==> config.mk <==
export PLATFORM = ihp-sg13g2
export DESIGN_NAME = uart_tx_buffer
export DESIGN_NICKNAME = d
export VERILOG_FILES = /design/src/rtl/uart_tx_buffer.sv
export SDC_FILE = /design/constraint.sdc
export NUM_CORES = 1
export LEC_CHECK = 0
export BUFFER_PORTS_ARGS = -buffer_cell sg13g2_buf_4
export CORE_AREA = 18 18 122 228
export DETAILED_ROUTE_END_ITERATION = 10
export DIE_AREA = 0 0 140 246
export HOLD_SLACK_MARGIN = 0.03
export PLACE_DENSITY = 0.89
export SKIP_CTS_REPAIR_TIMING = 1
export SYNTH_ARGS = -nofsm -noshare
export SYNTH_HDL_FRONTEND = slang
export SYNTH_SLANG_ARGS = --single-unit
==> constraint.sdc <==
create_clock -name clk -period 1.5 [get_ports clk]
set_clock_uncertainty 0.05 [all_clocks]
set_input_delay 0.225 -clock clk [delete_from_list [all_inputs] [get_ports clk]]
set_output_delay 0.225 -clock clk [all_outputs]
set_load 0.05 [all_outputs]
==> src/rtl/uart_tx_buffer.sv <==
// Byte FIFO between the UART controller transmit path and the serializer.
// First-word-fall-through read side, sticky overflow on writes while full.
module uart_tx_buffer #(
  parameter int DLEN  = 8,
  parameter int DEPTH = 16,
  parameter int AW    = $clog2(DEPTH)
) (
  input  logic            clk,
  input  logic            rstn,
  input  logic            i_s_tvalid,
  output logic            o_s_tready,
  input  logic [DLEN-1:0] i_s_tdata,
  output logic            o_m_tvalid,
  input  logic            i_m_tready,
  output logic [DLEN-1:0] o_m_tdata,
  output logic            o_full,
  output logic            o_empty,
  output logic [AW:0]     o_count,
  output logic            o_overflow,
  input  logic            i_clr_overflow
);

  logic [DLEN-1:0] r_mem [DEPTH];
  logic [AW-1:0]   r_wptr;
  logic [AW-1:0]   r_rptr;
  logic [AW:0]     r_count;
  logic            r_ovf;

  logic            w_push;
  logic            w_pop;

  assign o_full     = (r_count == (AW+1)'(DEPTH));
  assign o_empty    = (r_count == '0);
  assign o_count    = r_count;
  assign o_overflow = r_ovf;

  // Ready gated by reset so nothing is accepted in the reset cycle.
  assign o_s_tready = rstn & ~o_full;
  assign o_m_tvalid = ~o_empty;
  assign o_m_tdata  = r_mem[r_rptr];

  assign w_push = i_s_tvalid & o_s_tready;
  assign w_pop  = o_m_tvalid & i_m_tready & rstn;

  always_ff @(posedge clk) begin
    if (w_push) begin
      r_mem[r_wptr] <= i_s_tdata;
    end
  end

  always_ff @(posedge clk) begin
    if (!rstn) begin
      r_wptr  <= '0;
      r_rptr  <= '0;
      r_count <= '0;
      r_ovf   <= 1'b0;
    end else begin
      if (w_push) begin
        r_wptr <= r_wptr + 1'b1;
      end
      if (w_pop) begin
        r_rptr <= r_rptr + 1'b1;
      end
      unique case ({w_push, w_pop})
        2'b10:   r_count <= r_count + 1'b1;
        2'b01:   r_count <= r_count - 1'b1;
        default: r_count <= r_count;
      endcase
      // Set has priority over a coincident clear.
      if (i_s_tvalid & o_full) begin
        r_ovf <= 1'b1;
      end else if (i_clr_overflow) begin
        r_ovf <= 1'b0;
      end
    end
  end

endmodule

Yosys cells after proc, flatten, opt, wreduce, memory -nomap -nowiden --
Memory sizes are Yosys's and may differ from the RTL's. A register that Yosys moved wholly into a read port is not among the register bits. Cells that the tools add are included. Widths: inputs -> output; s select.
Word-level totals: memories kept 1, flip-flop bits (word level) 14, output and inout port bits 18, RAM bits 128
Cells by class: bitwise operators 7, $add $sub $neg 4, mux-type cells 7, equal/unequal tests 3, reduce and logical (&&, ||, !) cells 3
Memory list:
- r_mem | depth 16, width 8, rd ports 1, clocked after Yosys merged registers in 1, write ports 1, line 23 | logic [DLEN-1:0] r_mem [DEPTH];
Operator list (count):
- $pmux 5 s2 | 1
- $add 4x1->4 const B | 2
- $mux 4 | 2
- $add 5x1->5 const B | 1
- $and 1x1->1 | 5
- $eq 5x5->1 const B | 1
- $logic_not 5->1 | 1
- $sub 5x1->5 const B | 1
- $mux 1 | 4
- $reduce_bool 2->1 | 2
- $eq 2x1->1 const B | 1
- $eq 2x2->1 const B | 1
- $not 1->1 | 2

Depth between registers and ports, before layout --
Gate-level depths: netlist of run 1.
depth after elaboration 6, gate-level depth with buffers 6, mapped depth without buffers 5

Least setup slack after synthesis of run 1 --
OpenSTA, ideal clock, no wires.
kind register to output, start point register r_count[0], in the netlist o_count[0], end point output port o_empty, cell stages (with the launch flop) 5, arrival time 1.418 ns, setup slack -0.193 ns, cell sequence dfrbpq_1 > buf_8 > nor4_2 > nand2_1 > inv_1
Between the ends: cells in the longest elaborated chain, start to end 1
Ends and longest elaborated chain:
- start, declared | line 26 | logic [AW:0] r_count;
- start signal, assigned | line 65 | 2'b10: r_count <= r_count + 1'b1;
- start signal, assigned | line 66 | 2'b01: r_count <= r_count - 1'b1;
- start signal, assigned | line 67 | default: r_count <= r_count;
- $logic_not 5->1 | line 33 | assign o_empty = (r_count == '0);
- end, declared | line 17 | output logic o_empty,
No other way between the ends.

==> flow_summary.rst, run 1 <==
.. list-table::
   :header-rows: 1

   * - Metric
     - Value
   * - Highest-utilization routing layer at the global route stage
     - Metal2
   * - Via total after detailed routing
     - 4429
   * - Outcome
     - finished with violations
   * - Proportion of netlist area held by the largest area contributor
     - 56.2%
   * - Routed Antenna Nets
     - 0
   * - Number of vias per cell
     - 5.91
   * - Required time reported for the critical path endpoint
     - 1.22 ns
   * - Switching part of the total power
     - 17.9%
   * - Root Driver
     - sg13g2_buf_8
   * - Detailed-router iteration count before antenna repair
     - 4
   * - Synthesis-to-finish area growth
     - 24.8%
   * - Synth area leader
     - sg13g2_dfrbpq_1
   * - Antenna diodes
     - 0
   * - Leading cell types by total area after synthesis
     - sg13g2_dfrbpq_1 56%, sg13g2_mux2_1 17%, sg13g2_mux4_1 9.6%
   * - Final setup violation count
     - 8
   * - Distinct cells, synth
     - 33
   * - Arrival time at the worst endpoint
     - 1.42 ns
   * - Kind of end point of the critical path
     - output pin
   * - Final routed DRC violation total
     - 0
   * - Floorplan Core Area
     - 0.0216 mm2
   * - Clock tree from TritonCTS
     - built
   * - Die ar.
     - 0.0344 mm2
   * - Vias in the first global route
     - 4573
   * - Clock power frac
     - 40.0%
   * - Share of power burned in registers
     - 50.2%
   * - Gate count after technology mapping
     - 489
   * - Clock Sinks
     - 146
   * - Register bit count reported by yosys
     - 146
   * - Max-capacitance violation count
     - 0
   * - Period Utilization, post-route
     - 113%
   * - Mean instance size in the synthesized netlist
     - 26.0 um2
   * - Final worst slack
     - -0.199 ns
   * - Global-route wire length before repair
     - 32000 um
   * - Violations in the final reports
     - fanout limit, setup timing
   * - DRT Wirelength
     - 22500 um
   * - Max-fanout violation count
     - 1
   * - Metal3 track utilization from global routing
     - 11.5%
   * - Unrepaired setup endpoints after global routing
     - yes
   * - GPL Wtd Cong
     - 0.470
   * - Worst Setup Start Kind
     - register
   * - Net switching power
     - 2.04 mW
   * - Crit Path Category
     - register to output pin
   * - DIE HEIGHT
     - 246 um
   * - Internal power
     - 9.37 mW
   * - Proportion of power drawn by combinational gates
     - 9.8%
   * - Drt wl/cell
     - 30.1 um
   * - Leakage power
     - 502 nW
   * - Post-layout nets
     - 750
   * - Number of tapcells
     - 0
   * - Number of I/O port buffers
     - 30
   * - Maximum number of pins on one net before global-route repair
     - 17
   * - Worst min-delay path class
     - input port to register
   * - Worst IR drop on VDD
     - 6.89 mV
   * - Top FF cell, synth
     - sg13g2_dfrbpq_1
   * - Fraction of layout cells with a size suffix above 1
     - 18.3%
   * - Worst-Margin Slew
     - 0.407 ns
   * - Reg-to-reg slack, setup
     - 0.14 ns
   * - GR Util Metal4
     - 0.0265%
   * - Number of failing hold endpoints at the final stage
     - 0
   * - Portion of the post-synthesis area used by sequential elements
     - 56.2%
   * - Most frequently used cell type in the post-synthesis netlist
     - sg13g2_dfrbpq_1
   * - Maximum operating frequency
     - 0.589 GHz
   * - Worst setup timing slack at the placement stage
     - -0.0452 ns
   * - Number of pins exceeding their max-slew limit in the final report
     - 0
   * - Antenna violations before repair
     - 0
   * - Yosys warnings
     - 1
   * - Power per unit of standard cell area
     - 718 mW/mm2
   * - Initial detailed-routing violation count
     - 240
   * - Initial cell density of the core
     - 59.0%
   * - Filler instances
     - 775
   * - Standard-cell row count
     - 55
   * - Slew HR
     - 83.8%
   * - Ranking of synthesized cells by instance count
     - 146 x sg13g2_dfrbpq_1, 116 x sg13g2_mux2_1, 32 x sg13g2_mux4_1
   * - Final setup TNS
     - -0.959 ns
   * - Horizontal die dimension
     - 140 um
   * - Sequential standard cell area
     - 0.00716 mm2
   * - Overflow left after global routing
     - 0
   * - Minimum period implied by the final worst setup slack
     - 1.70 ns
   * - Cell Area, Placed
     - 0.0139 mm2
   * - H-tree levels
     - 5
   * - Number of buffers created by CTS
     - 49
   * - Worst-path fanout max
     - 8
   * - Total area of multi-input combinational cells
     - 0.00479 mm2
   * - Post-detail-place hpwl
     - 14700 um
   * - Clock latency reported for the late side of the worst-skew pair
     - 0.37 ns
   * - GR Util Metal2
     - 23.4%
   * - CTS max path bufs
     - 3
   * - Post-synth design cell area
     - 0.0127 mm2
   * - Final cell area excluding filler cells
     - 0.0159 mm2
   * - Clock-pin slew of the registers on the worst-case setup and hold paths
     - 0.03 ns
   * - GRT Resource Usage Total
     - 8.40%
   * - I/O pins
     - 31
-- state kept, by name (all words and copies together), names as in the netlist, named ones only --
signal and cells:
o_count 5, o_overflow 1, r_wptr 4, r_mem 128, r_rptr 4
-- final timing paths --
check | from | depth (start not counted) | to
setup / recovery | register | 5 | o_m_tdata[6]
hold / removal | rstn | 3 | r_wptr[3]
setup reg to reg | o_count[1] | 6 | r_mem[9][7]
hold reg to reg | r_mem[2][0] | 1 | r_mem[2][0]
-- cell families (layout without fill, tap and decap cells) --
kind of cell / after synthesis / in the layout / share of synthesized area (%)
AO/OA/AOI/OAI: 36 / 36 / 3.00
XOR/XNOR: 4 / 4 / 0.456
buffers and inverters: 58 / 173 / 6.26
flip-flops: 146 / 146 / 56.2
multiplexers: 164 / 164 / 28.6
other: 1 / 146 / 0.0570
AND/OR/NAND/NOR: 80 / 80 / 5.39
-- critical path, stage by stage, from the launching register on --
cell and delay (ns):
sg13g2_dfrbpq_2 0.25, sg13g2_buf_8 0.14, sg13g2_mux4_1 0.28, sg13g2_a22oi_1 0.18
sg13g2_nand2_2 0.09, sg13g2_buf_4 0.12
-- cells in the final DEF (no fill, tap or decap), types with 17 or more instances in the layout --
master	instances
sg13g2_buf_1	39
sg13g2_mux2_1	116
sg13g2_tiehi	146
sg13g2_dfrbpq_1	142
sg13g2_buf_16	17
sg13g2_inv_1	20
sg13g2_buf_4	34
sg13g2_mux4_1	32
sg13g2_a22oi_1	18
sg13g2_buf_8	41
sg13g2_nand2_1	22
-- power groups by stage --
stage | registers [mW] | clock network [mW] | logic (mW)
floorplan | 5.73 | 0 | 0.754
global placement | 5.74 | 0 | 0.981
detailed placement | 5.75 | 0 | 1.00
CTS | 5.72 | 4.58 | 1.01
global route | 5.75 | 4.77 | 1.19
finish | 5.73 | 4.56 | 1.12
-- layout make-up --
| cell class | count | share of cell area [%] |
|---|---|---|
| clock buffer | 49 | 9.47 |
| clock inverter | 14 | 0.480 |
| inverter | 8 | 0.297 |
| multi-input combinational | 284 | 30.2 |
| sequential | 146 | 45.1 |
| tie | 146 | 6.67 |
| timing repair buffer | 102 | 7.83 |
-- routing by layer --
layer	up-vias	routed length, um
Metal5	-	0
Metal4	0	584
Metal3	72	8170
Metal2	2077	13800
Metal1	2280	-
-- metrics by stage --
step | power, mW | cells | hold WS (ns) | utilization (%)
finish | 11.4 | 749 | 0.0616 | 73.7
global route | 11.7 | 749 | 0.0507 | 73.7
CTS | 11.3 | 729 | 0.00540 | 71.8
detailed placement | 6.76 | 666 | 0.261 | 64.5
global placement | 6.72 | 666 | 0.258 | 64.5
floorplan | 6.48 | 634 | 0.249 | -
(Power assumes the default switching activity.)
==> run 2: changes to the inputs <==
Settings changed: ABC_AREA set to 1, CORE_AREA 18 18 122 228 to 18 18 123 229, DIE_AREA 0 0 140 246 to 0 0 141 247, PLACE_DENSITY 0.89 to 0.88.
==> flow_summary.rst, run 2 <==
.. list-table::
   :header-rows: 1

   * - Metric
     - Value
   * - Commonest non-fill, non-tap cell in the layout
     - sg13g2_o21ai_1
   * - Launch instance of the worst min-delay path
     - i_m_tready
   * - Post-layout nets
     - 1125
   * - Final Core Density
     - 77.9%
   * - Initial cell density of the core
     - 58.7%
   * - Global-route wire length before repair
     - 42000 um
   * - Portion of the post-synthesis area used by sequential elements
     - 56.0%
   * - Reg-to-Reg Start
     - o_count[2]
   * - CTS max path bufs
     - 3
   * - Mean instance size in the synthesized netlist
     - 15.6 um2
   * - Kind of end point of the critical path
     - output pin
   * - Worst IR drop on VDD
     - 7.36 mV
   * - Worst setup timing slack at the placement stage
     - 0.0620 ns
   * - GPL Wtd Cong
     - 0.503
   * - Antenna diodes
     - 0
   * - Number of I/O port buffers
     - 30
   * - Slew HR
     - 88.0%
   * - Via total after detailed routing
     - 7205
   * - Post-synth design cell area
     - 0.0128 mm2
   * - Leading cell types by total area after synthesis
     - sg13g2_dfrbpq_1 56%, sg13g2_o21ai_1 13%, sg13g2_nand2_1 9.3%
   * - Most frequently used cell type in the post-synthesis netlist
     - sg13g2_o21ai_1
   * - Arrival time at the worst endpoint
     - 1.60 ns
   * - Worst-Margin Slew
     - 0.300 ns
   * - Number of failing hold endpoints at the final stage
     - 0
   * - Most flop-heavy register
     - r_mem
   * - Floorplan Core Area
     - 0.0218 mm2
   * - Peak per-stage delay on the critical path
     - 0.20 ns
   * - Yosys warnings
     - 1
   * - Gate count after technology mapping
     - 818
   * - I/O pins
     - 31
   * - H-tree levels
     - 5
   * - Max-capacitance violation count
     - 0
   * - Worst hold slack across all endpoints
     - 0.163 ns
   * - Cell type with the highest occurrence count on the critical path
     - sg13g2_buf_8
   * - Maximum number of pins on one net before global-route repair
     - 17
   * - Clock tree from TritonCTS
     - built
   * - Register bit count reported by yosys
     - 146
   * - Overflow left after global routing
     - 0
   * - Max-fanout violation count
     - 1
   * - Drt wl/cell
     - 28.2 um
   * - Violations in the final reports
     - fanout limit, setup timing
   * - Clock Sinks
     - 146
   * - Synthesis-to-finish area growth
     - 32.6%
   * - Worst min-delay path class
     - input port to register
   * - Number of vias per cell
     - 6.40
   * - Detailed-router iteration count before antenna repair
     - 5
   * - Synth area leader
     - sg13g2_dfrbpq_1
   * - Ranking of synthesized cells by instance count
     - 177 x sg13g2_o21ai_1, 164 x sg13g2_nand2_1, 146 x sg13g2_dfrbpq_1
   * - Post-detail-place hpwl
     - 19500 um
   * - Final routed DRC violation total
     - 0
   * - Crit Path Category
     - register to output pin
   * - Most frequent cells in the layout
     - 177 x sg13g2_o21ai_1, 158 x sg13g2_nand2_1, 146 x sg13g2_tiehi, 140 x sg13g2_dfrbpq_1, 79 x sg13g2_inv_1
   * - Worst Setup Start Kind
     - register
   * - Worst-path fanout max
     - 5
   * - Leakage power
     - 461 nW
   * - Required time reported for the critical path endpoint
     - 1.22 ns
   * - DRT Wirelength
     - 31700 um
   * - Number of standard cells in the final layout excluding fillers
     - 1125
   * - Number of tapcells
     - 0
   * - Cell Area, Placed
     - 0.0147 mm2
   * - Final setup violation count
     - 8
   * - Fraction of layout cells with a size suffix above 1
     - 15.9%
   * - Final worst slack
     - -0.376 ns
   * - Final cell area excluding filler cells
     - 0.0169 mm2
   * - Proportion of netlist area held by the largest area contributor
     - 56.0%
   * - Outcome
     - finished with violations
   * - GRT Resource Usage Total
     - 10.9%
   * - DIE HEIGHT
     - 247 um
   * - Power per unit of standard cell area
     - 664 mW/mm2
   * - Top FF cell, synth
     - sg13g2_dfrbpq_1
   * - Die ar.
     - 0.0348 mm2
   * - Number of buffers created by CTS
     - 49
   * - Minimum period implied by the final worst setup slack
     - 1.88 ns
   * - Routed Antenna Nets
     - 0
   * - Max reg flops
     - 128
   * - Antenna violations before repair
     - 0
   * - Period Utilization, post-route
     - 125%
   * - Master of the slowest instance on the critical path
     - sg13g2_dfrbpq_2
   * - Maximum operating frequency
     - 0.533 GHz
   * - Clock latency reported for the late side of the worst-skew pair
     - 0.37 ns
   * - Horizontal die dimension
     - 141 um
   * - Root Driver
     - sg13g2_buf_8
   * - Unrepaired setup endpoints after global routing
     - yes
   * - Initial detailed-routing violation count
     - 704
   * - Vias in the first global route
     - 6221
   * - Standard-cell row count
     - 55
   * - Critical-path cell list
     - inv_4 > buf_8 > buf_1 > a21oi_1 > o21ai_1 > nand3_1 > and2_1 > a22oi_1 > buf_8
   * - Number of pins exceeding their max-slew limit in the final report
     - 0
   * - Cell count after placement
     - 1038
   * - Distinct cells, synth
     - 26
   * - Clock-pin slew of the registers on the worst-case setup and hold paths
     - 0.03 ns
## run 2: layout make-up
class	instances	area, um2
repair buffers	150	1930
inverters	70	397
clock buffers	50	1510
flip-flops and latches	146	7160
clock inverters	14	76.2
tie cells	146	1060
multi-input cells	549	4800
fillers	744	4810
## run 2: path summary, 6_finish.rpt
| check | end | slack, ns | depth (start not counted) |
|---|---|---|---|
| setup / recovery | o_m_tdata[3] | -0.38 | 9 |
| hold / removal | r_rptr[0] | 0.16 | 5 |
| setup reg to reg | r_mem[3][4] | 0.04 | 10 |
| hold reg to reg | r_mem[6][0] | 0.24 | 2 |
## run 2: cells by family (layout without fill, tap and decap cells)
logic type | count (synthesis) | in the layout | synth area share [%]
DFF | 146 | 146 | 56.0
xor gates and xnor gates | 4 | 4 | 0.455
and+or+nand+nor | 305 | 305 | 19.6
other | 1 | 146 | 0.0568
AOI/OAI and AO/OA | 240 | 240 | 17.1
buffers and inverters | 122 | 284 | 6.71
## run 2: critical path, delay by kind of cell (launching register included)
family	cells	cell delay (ns)
AO/OA/AOI/OAI	3	0.37
flip-flops	1	0.20
buffers and inverters	4	0.40
AND/OR/NAND/NOR	2	0.24
## run 2: power breakdown
part           switching [mW]  internal [mW]
Combinational           0.643          0.389
Sequential             0.0828           5.51
Clock                    1.42           3.20
Total                    2.15           9.09
## run 2: per-stage QoR
step | total power, mW | TNS, ns
finish | 11.2 | -1.69
CTS | 11.0 | -2.41
detailed placement | 6.46 | 0
global placement | 6.44 | 0
global route | 11.5 | -2.37
floorplan | 6.15 | 0
## run 2: metal layers
| layer | routed length [um] | up-vias | global-route usage, % | part of all wire (%) |
|---|---|---|---|---|
| Metal1 | - | 3298 | - | - |
| Metal3 | 10800 | 571 | 12.9 | 34 |
| Metal2 | 16400 | 3322 | 30.4 | 52 |
| Metal5 | 82 | - | 0 | 0.26 |
| Metal4 | 4410 | 14 | 2.24 | 14 |
